$ cat config.mk
export PLATFORM = asap7
export DESIGN_NAME = obi_rr_arbiter
export DESIGN_NICKNAME = d
export VERILOG_FILES = /design/src/rtl/obi_arb_pkg.sv /design/src/rtl/rr_pick.sv /design/src/rtl/obi_rr_arbiter.sv
export SDC_FILE = /design/constraint.sdc
export NUM_CORES = 1
export LEC_CHECK = 0
export BUFFER_PORTS_ARGS = -buffer_cell BUFx2_ASAP7_75t_R
export CAP_MARGIN = 10
export CORE_ASPECT_RATIO = 0.6
export CORE_MARGIN = 0.75
export CORE_UTILIZATION = 35
export CORNER = BC
export DETAILED_ROUTE_END_ITERATION = 10
export PLACE_DENSITY = 0.81
export RECOVER_POWER = 25
export SLEW_MARGIN = 0
export SYNTH_ARGS = -nofsm -noshare
export SYNTH_HDL_FRONTEND = slang
export SYNTH_SLANG_ARGS = --single-unit
$ cat constraint.sdc
# times in ps, capacitances in fF
create_clock -name clk_i -period 230 [get_ports clk_i]
set_clock_uncertainty 5 [all_clocks]
set_input_delay 11.5 -clock clk_i [delete_from_list [all_inputs] [get_ports clk_i]]
set_output_delay 11.5 -clock clk_i [all_outputs]
set_load 2 [all_outputs]
$ cat src/rtl/obi_arb_pkg.sv
// Shared types and limits for the OBI round-robin arbiter.
// No logic; types only.
// No flow control of its own.
package obi_arb_pkg;

    // Arbiter phase: free, holding a request until grant, or waiting for the response.
    typedef enum logic [1:0] {
        IDLE = 2'b00,
        LOCK = 2'b01,
        RESP = 2'b10
    } arb_state_e;

    // Largest supported manager count.
    localparam int MAX_MGR = 8;

endpackage

$ cat src/rtl/rr_pick.sv
// Cyclic first-set search over a request vector, starting at the round-robin pointer.
// Latency: purely combinational.
// Backpressure: none; the result simply follows the inputs.
module rr_pick #(
    parameter int NUM_MGR   = 2,
    parameter int IDX_WIDTH = (NUM_MGR > 1) ? $clog2(NUM_MGR) : 1
) (
    input  logic [NUM_MGR-1:0]   req_i,
    input  logic [IDX_WIDTH-1:0] ptr_i,
    output logic [IDX_WIDTH-1:0] winner_o,
    output logic                 valid_o
);

    logic [IDX_WIDTH:0]   sum;
    logic [IDX_WIDTH-1:0] idx;

    // Walk offsets from farthest to nearest so the request closest to the pointer wins last.
    always_comb begin
        winner_o = '0;
        valid_o  = 1'b0;
        sum      = '0;
        idx      = '0;
        for (int off = NUM_MGR - 1; off >= 0; off--) begin
            sum = {1'b0, ptr_i} + (IDX_WIDTH + 1)'(off);
            if (sum >= (IDX_WIDTH + 1)'(NUM_MGR)) begin
                sum = sum - (IDX_WIDTH + 1)'(NUM_MGR);
            end
            idx = sum[IDX_WIDTH-1:0];
            if (req_i[idx]) begin
                winner_o = idx;
                valid_o  = 1'b1;
            end
        end
    end

endmodule

$ cat src/rtl/obi_rr_arbiter.sv
// Round-robin arbiter sharing one OBI subordinate among NUM_MGR managers, one transaction in flight.
// Latency: grant in the request cycle when the subordinate grants combinationally; next grant one cycle after response completion.
// Backpressure: a pending request is frozen until granted; the response is held until the owning manager's rready.
module obi_rr_arbiter
    import obi_arb_pkg::*;
#(
    parameter int NUM_MGR    = 2,
    parameter int ADDR_WIDTH = 32,
    parameter int DATA_WIDTH = 32
) (
    input  logic                             clk_i,
    input  logic                             reset_ni,
    input  logic [NUM_MGR-1:0]               mgr_req_i,
    output logic [NUM_MGR-1:0]               mgr_gnt_o,
    input  logic [NUM_MGR*ADDR_WIDTH-1:0]    mgr_addr_i,
    input  logic [NUM_MGR-1:0]               mgr_we_i,
    input  logic [NUM_MGR*DATA_WIDTH/8-1:0]  mgr_be_i,
    input  logic [NUM_MGR*DATA_WIDTH-1:0]    mgr_wdata_i,
    output logic [NUM_MGR-1:0]               mgr_rvalid_o,
    input  logic [NUM_MGR-1:0]               mgr_rready_i,
    output logic [DATA_WIDTH-1:0]            mgr_rdata_o,
    output logic                             mgr_err_o,
    output logic                             sbr_req_o,
    input  logic                             sbr_gnt_i,
    output logic [ADDR_WIDTH-1:0]            sbr_addr_o,
    output logic                             sbr_we_o,
    output logic [DATA_WIDTH/8-1:0]          sbr_be_o,
    output logic [DATA_WIDTH-1:0]            sbr_wdata_o,
    input  logic                             sbr_rvalid_i,
    output logic                             sbr_rready_o,
    input  logic [DATA_WIDTH-1:0]            sbr_rdata_i,
    input  logic                             sbr_err_i
);

    localparam int IDX_WIDTH = (NUM_MGR > 1) ? $clog2(NUM_MGR) : 1;
    localparam int BE_WIDTH  = DATA_WIDTH / 8;

    arb_state_e           state_q, state_d;
    logic [IDX_WIDTH-1:0] rr_ptr_q, rr_ptr_d;
    logic [IDX_WIDTH-1:0] owner_q, owner_d;
    logic [IDX_WIDTH-1:0] winner;
    logic                 any_req;
    logic [NUM_MGR-1:0]   pick_req;

    logic                 fwd;
    logic [IDX_WIDTH-1:0] sel;
    logic [NUM_MGR-1:0]   gnt_vec;
    logic [NUM_MGR-1:0]   rvalid_vec;
    logic                 resp_phase;
    logic                 rready;

    // Only a free arbiter searches; while locked or responding the winner is fixed.
    assign pick_req = (state_q == IDLE) ? mgr_req_i : '0;

    rr_pick #(
        .NUM_MGR   (NUM_MGR),
        .IDX_WIDTH (IDX_WIDTH)
    ) u_rr_pick (
        .req_i    (pick_req),
        .ptr_i    (rr_ptr_q),
        .winner_o (winner),
        .valid_o  (any_req)
    );

    // Phase sequencing, grant pass-through and response routing.
    always_comb begin
        state_d    = state_q;
        owner_d    = owner_q;
        rr_ptr_d   = rr_ptr_q;
        fwd        = 1'b0;
        sel        = owner_q;
        gnt_vec    = '0;
        rvalid_vec = '0;
        resp_phase = 1'b0;
        rready     = 1'b0;
        case (state_q)
            IDLE: begin
                if (any_req) begin
                    fwd     = 1'b1;
                    sel     = winner;
                    owner_d = winner;
                    if (sbr_gnt_i) begin
                        gnt_vec[winner] = 1'b1;
                        state_d         = RESP;
                    end else begin
                        state_d = LOCK;
                    end
                end
            end
            LOCK: begin
                // A manager withdrawing an ungranted request gets no grant; start over.
                if (mgr_req_i[owner_q]) begin
                    fwd = 1'b1;
                    if (sbr_gnt_i) begin
                        gnt_vec[owner_q] = 1'b1;
                        state_d          = RESP;
                    end
                end else begin
                    state_d = IDLE;
                end
            end
            RESP: begin
                resp_phase          = 1'b1;
                rvalid_vec[owner_q] = sbr_rvalid_i;
                rready              = mgr_rready_i[owner_q];
                if (sbr_rvalid_i && mgr_rready_i[owner_q]) begin
                    rr_ptr_d = (owner_q == IDX_WIDTH'(NUM_MGR - 1)) ? '0 : owner_q + 1'b1;
                    state_d  = IDLE;
                end
            end
            default: begin
                state_d = IDLE;
            end
        endcase
    end

    // Outputs are forced low while reset is held so nothing leaks out mid-reset.
    assign sbr_req_o    = reset_ni & fwd;
    assign sbr_addr_o   = (reset_ni && fwd) ? mgr_addr_i[sel*ADDR_WIDTH +: ADDR_WIDTH] : '0;
    assign sbr_we_o     = reset_ni & fwd & mgr_we_i[sel];
    assign sbr_be_o     = (reset_ni && fwd) ? mgr_be_i[sel*BE_WIDTH +: BE_WIDTH] : '0;
    assign sbr_wdata_o  = (reset_ni && fwd) ? mgr_wdata_i[sel*DATA_WIDTH +: DATA_WIDTH] : '0;
    assign mgr_gnt_o    = reset_ni ? gnt_vec : '0;
    assign mgr_rvalid_o = reset_ni ? rvalid_vec : '0;
    assign mgr_rdata_o  = (reset_ni && resp_phase) ? sbr_rdata_i : '0;
    assign mgr_err_o    = reset_ni & resp_phase & sbr_err_i;
    assign sbr_rready_o = reset_ni & rready;

    // Phase, owner and round-robin pointer registers.
    always_ff @(posedge clk_i or negedge reset_ni) begin
        if (!reset_ni) begin
            state_q  <= IDLE;
            owner_q  <= '0;
            rr_ptr_q <= '0;
        end else begin
            state_q  <= state_d;
            owner_q  <= owner_d;
            rr_ptr_q <= rr_ptr_d;
        end
    end

endmodule

# After elaboration in Yosys (flattened, before gate mapping)
# Cells that the tools add are included.
[totals] output_inout_bits=108 input_bits=179 ff_bits=4 wordCells=85
[classes] n_bitwise=6 addsub=4 n_reduce_logical=8 order_cmp=9 n_mux=47 eq_ne=5 n_shift=3
[op_table] operator="64-bit by 7-bit indexed part select with 32-bit output" n=2
[op_table] operator="32-bit two-way mux" n=3
[op_table] operator="2-bit two-way mux" n=13
[op_table] operator="1-bit two-way mux" n=25
[op_table] operator="1-bit by 2-bit less-than comparator with 1-bit output (second input constant)" n=5
[op_table] operator="8-bit by 4-bit indexed part select with 4-bit output" n=1
[op_table] operator="2-bit one-hot mux with 3 select lines" n=1
[op_table] operator="1-bit AND" n=5
[op_table] operator="1-bit logical AND" n=5
[op_table] operator="4-bit two-way mux" n=1
[op_table] operator="2-bit inequality test (second input constant)" n=2
[op_table] operator="2-bit one-hot mux with 2 select lines" n=1
[op_table] operator="3-bit inequality test (second input constant)" n=1
[op_table] operator="3-bit AND reduction" n=1
[op_table] operator="1-bit by 1-bit adder with 2-bit output (second input constant)" n=1
[op_table] operator="2-bit AND" n=1
[op_table] operator="1-bit demux with 1-bit select" n=2
[op_table] operator="2-bit by 1-bit equality test with 1-bit output (second input constant)" n=1
[op_table] operator="2-bit equality test (second input constant)" n=1
[op_table] operator="1-bit greater-or-equal comparator (second input constant)" n=2
[op_table] operator="1-bit by 2-bit greater-or-equal comparator with 1-bit output (second input constant)" n=1
[op_table] operator="2-bit greater-or-equal comparator (second input constant)" n=1
[op_table] operator="2-bit zero test" n=1
[op_table] operator="1-bit one-hot mux with 2 select lines" n=1
[op_table] operator="3 further kinds" n=4

# Longest topological paths before layout
[depth] ltp_word=15 ltp_mapped=7 ltp_nobuf=5

# Hierarchy
# A second synthesis with hierarchy kept.
[hier_totals] hier_cells=618 hier_area_um2=53.304
[by_module_without_submodules] module="obi_rr_arbiter" cells_per_inst=615 area_per_inst_um2=53.057 instances=1 seq_area_each_um2=1.516
[by_module_without_submodules] module="rr_pick" cells_per_inst=3 area_per_inst_um2=0.248 instances=1 seq_area_each_um2=0.000

# Least setup slack after synthesis
# OpenSTA, ideal clock, no wires.
[synth_timing] kind="reg-to-output" startpoint="reg owner_q" endpoint="out sbr_addr_o[0]" n_path_buf=2 arrival_time_ps=167.4 path_slack_ps=46.1 path_stages_with_launch=7 required_ps=213.5 cell_sequence="DFFASRHQNx1 -> INVx1 -> OA21x2 -> OA211x2 -> BUFx3 -> BUFx2 -> OA21x2"
[synth_between] elab_chain_len=6 word_cells_on_any_way=9 cone_classes="1 x shift; 7 x mux; 1 x reduce/logical"
[synth_lines] element="start, declared" line="obi_rr_arbiter.sv:40" source="logic [IDX_WIDTH-1:0] owner_q, owner_d;"
[synth_lines] element="start signal, assigned" line="obi_rr_arbiter.sv:137" source="owner_q <= owner_d;"
[synth_lines] element="branches (longest 5 deep; another with 64-bit by 7-bit indexed part select with 32-bit output)"
[synth_lines] element="32-bit two-way mux *" line="obi_rr_arbiter.sv:119" source="assign sbr_addr_o = (reset_ni && fwd) ? mgr_addr_i[sel*ADDR_WIDTH +: ADDR_WIDTH] : '0;"
[synth_lines] element="end, declared" line="obi_rr_arbiter.sv:25" source="output logic [ADDR_WIDTH-1:0] sbr_addr_o,"
# Mark *: on every way between the ends. The select of a mux whose other input is x is not followed.

# Final worst setup path
[layout_timing] startpoint="reg state_q[0]" endpoint="out sbr_wdata_o[22]"
[layout_between] elab_chain_len=10 word_cells_on_any_way=18 cone_classes="1 x eq/ne; 1 x shift; 14 x mux; 2 x reduce/logical"
[layout_lines] element="start, declared" line="obi_rr_arbiter.sv:38" source="arb_state_e state_q, state_d;"
[layout_lines] element="start signal, assigned" line="obi_rr_arbiter.sv:136" source="state_q <= state_d;"
[layout_lines] element="2-bit zero test" line="obi_rr_arbiter.sv:53, obi_rr_arbiter.sv:76"
[layout_lines] element="2-bit two-way mux" line="obi_rr_arbiter.sv:53" source="assign pick_req = (state_q == IDLE) ? mgr_req_i : '0;"
[layout_lines] element="1-bit two-way mux (implied by the code) (2 in series)" line="rr_pick.sv:29" source="if (req_i[idx]) begin"
[layout_lines] element="1-bit two-way mux (2 in series)" line="rr_pick.sv:29"
[layout_lines] element="1-bit two-way mux"
[layout_lines] element="1-bit two-way mux / 1-bit one-hot mux with 2 select lines (equally long branches)" line="obi_rr_arbiter.sv:76" source="case (state_q)"
[layout_lines] element="64-bit by 7-bit indexed part select with 32-bit output / 1-bit logical AND (equally long branches)" line="obi_rr_arbiter.sv:122" source="assign sbr_wdata_o = (reset_ni && fwd) ? mgr_wdata_i[sel*DATA_WIDTH +: DATA_WIDTH] : '0;"
[layout_lines] element="32-bit two-way mux *" line="obi_rr_arbiter.sv:122"
[layout_lines] element="end, declared" line="obi_rr_arbiter.sv:28" source="output logic [DATA_WIDTH-1:0] sbr_wdata_o,"
# Mark *: on every way between the ends. The rest lies on a longest branch, timed or not. The select of a mux whose other input is x is not followed.

==> run metrics <==
Sink Count 4; drt first pass iters 4; die area 113.6 µm²; die width 13.27 µm; DR iter-0 viols 54; violated checks setup timing; first-pass GRT wire length 1838 µm; Die H 8.561 µm; Max-Cap Viols 0; row count 25; Fin. Hold Viols 0; Total GRT Usage 0.1234; share of the yosys chip area belonging to registers 0.05213; Yosys reg bits 4; Slew Limit Fails 0; M4 WL 223 µm; Max Root-Sink Buffers 2; Ports 287; Inserted Diodes 0; Ys Warns 1; Startpoint Class flop; min-delay src mgr_rready_i[0]; total power per unit cell area 26940 mW/mm²; vias in the first global route 3929; Crit. Startpoint state_q[0]; total core area 79.10 µm²; Req. time, crit path 214 ps; final setup violation count 35; Area Growth Syn to Fin 88.92%; Yosys top cell area share 0.5293; IO buf count 286; wire length per cell 1.881 µm; FMAX 4309 MHz; Tot Pwr 1.480 mW; grt total ovfl 0; Netlist cell types 21; outcome finished with violations; most frequent cells after synthesis AND2x2 (176), OA21x2 (71), BUFx2 (14), BUFx3 (8); ys flop type DFFASRHQNx1; Crit Reg-Reg Startpoint state_q[1]; Avg Inst Size Synth 0.09506 µm²; Worst-Skew Late Latency 33 ps; Worst-Margin Slew 52.51 ps; Syn Inst Count 306; fin crit share 1.009; unrepaired setup endpoints after global routing yes; DRC Markers 0; top routing layer in use M5; R2R depth 5; root buffer cell BUFx4; critical path peak fanout 16; nets 780; final wirelength 1221 µm; Pleak 45.09 nW; CTS tree done; Clk pin slew, worst setup/hold paths 8 ps; top post-synthesis cells by area AND2x2 (53%), OA21x2 (25%), DFFASRHQNx1 (5.2%), BUFx2 (3.5%), BUFx3 (2.4%); share of cells above drive strength 1 0.9482; CTS Buf Count 3; DP HPWL 986.6 µm; H-tree depth 1; hold depth 3; routed vias/inst 6.111; Arr. time, crit path 216 ps; post-route ant nets 0; worst slack, placed 23.13 ps; Worst Hold Class primary input to flop; Worst IR Drop VDD 7.555 mV; Synth Cell Area 29.09 µm²; crit path time final 232.1 ps; Async SR Flop Fraction 1.000; CP Capture Type output pin; routed via count 3966; M3 WL post-DR 483 µm; Rel. slew slack 0.8359; Synth area leader AND2x2; GPL Wtd Cong 0.6137; largest net degree at the start of global routing 70; leading cell type by number of instances after synthesis AND2x2; M2 WL 383 µm; critical path class flop to output pin; Starting Density 0.3677; PnR worst setup slack -2.077 ps
==> power breakdown <==
| group | switching [mW] | total (mW) | internal [mW] |
|---|---|---|---|
| Combinational | 0.566 | 1.38 | 0.818 |
| Clock | 0.0107 | 0.0416 | 0.0308 |
| Sequential | 0.0119 | 0.0543 | 0.0423 |
==> state kept, by name, summed over array words and instances, names as in the netlist <==
| signal | count |
|---|---|
| owner_q | 1 |
| rr_ptr_q | 1 |
| state_q | 2 |
==> final cells by class <==
type | instances | area [µm²]
tie | 4 | 0.1750
timing repair inverter | 1 | 0.07290
clock buffer | 3 | 0.3062
multi-input combinational | 269 | 25.43
fill | 437 | 24.14
timing repair buffer | 312 | 25.65
tap | 50 | 1.458
inverter | 6 | 0.3499
sequential | 4 | 1.516
==> what timing repair did <==
item,4_1_cts,5_1_grt
hold buffers,6,0
endpoints found under the setup margin,69,96
gates cloned,3,4
resized for setup,19,82
setup buffers,3,2
endpoints found under the hold margin,7,0
==> routing by layer <==
metal  vias to the layer above  global-route usage
M1                        1565                   -
M2                        1793              0.2509
M3                         421              0.2083
M4                         187             0.07829
M5                           0             0.07270
M6                           0                   0
M7                           -                   0
==> cells in the final DEF (no fill, tap or decap) <==
master and count:
BUFx2 235, AND2x2 168, OA21x2 71, BUFx3 59, BUFx6f 11, AND2x4 8, AND3x1 5, BUFx12f 5
INVx1 4, AO21x1 4, DFFASRHQNx1 4, TIEHIx1 4, BUFx4 3, INVx3 2, AND4x1 2, OR3x1 2
OA211x2 2, NAND2x1 2, OAI21x1 1, NAND3x1 1, AO31x2 1, INVx5 1, AOI21x1 1, AO32x1 1
BUFx16f 1, BUFx4f 1
==> worst max-delay path, stage by stage, from the launching register on <==
cell and delay, ps:
DFFASRHQNx1 41, BUFx3 17, AO31x2 15, OA21x2 27, INVx5 14, BUFx12f 18
AND2x2 15, OA21x2 17, BUFx3 14
==> cells by family after synthesis <==
group	count (synthesis)	share of synthesized area
buf+inv	32	0.08822
flops	4	0.05213
simple gates	188	0.5689
other cells	1	0.001504
compound gates	81	0.2892
==> path summary, 6_finish.rpt <==
kind | slack [ps] | end
worst max-delay path | -2 | sbr_wdata_o[22]
worst min-delay path | 2 | rr_ptr_q
worst max register to register | 75 | rr_ptr_q
worst min register to register | 50 | rr_ptr_q
max in group asynchronous | 203 | state_q[0]
min in group asynchronous | 6 | rr_ptr_q
==> metrics by stage <==
stage	area [µm²]	std cells	hold WS, ps	util	setup TNS, ps
3_5_place_dp	50.33	628	8.294	0.6363	0
5_1_grt	54.95	649	2.404	0.6947	-400.3
3_3_place_gp	50.33	628	8.537	0.6363	0
4_1_cts	52.33	643	1.535	0.6616	0
2_1_floorplan	29.22	309	-10.40	-	0
6_report	54.95	649	2.180	0.6947	-22.48
Power figures use the tool's default switching activity.
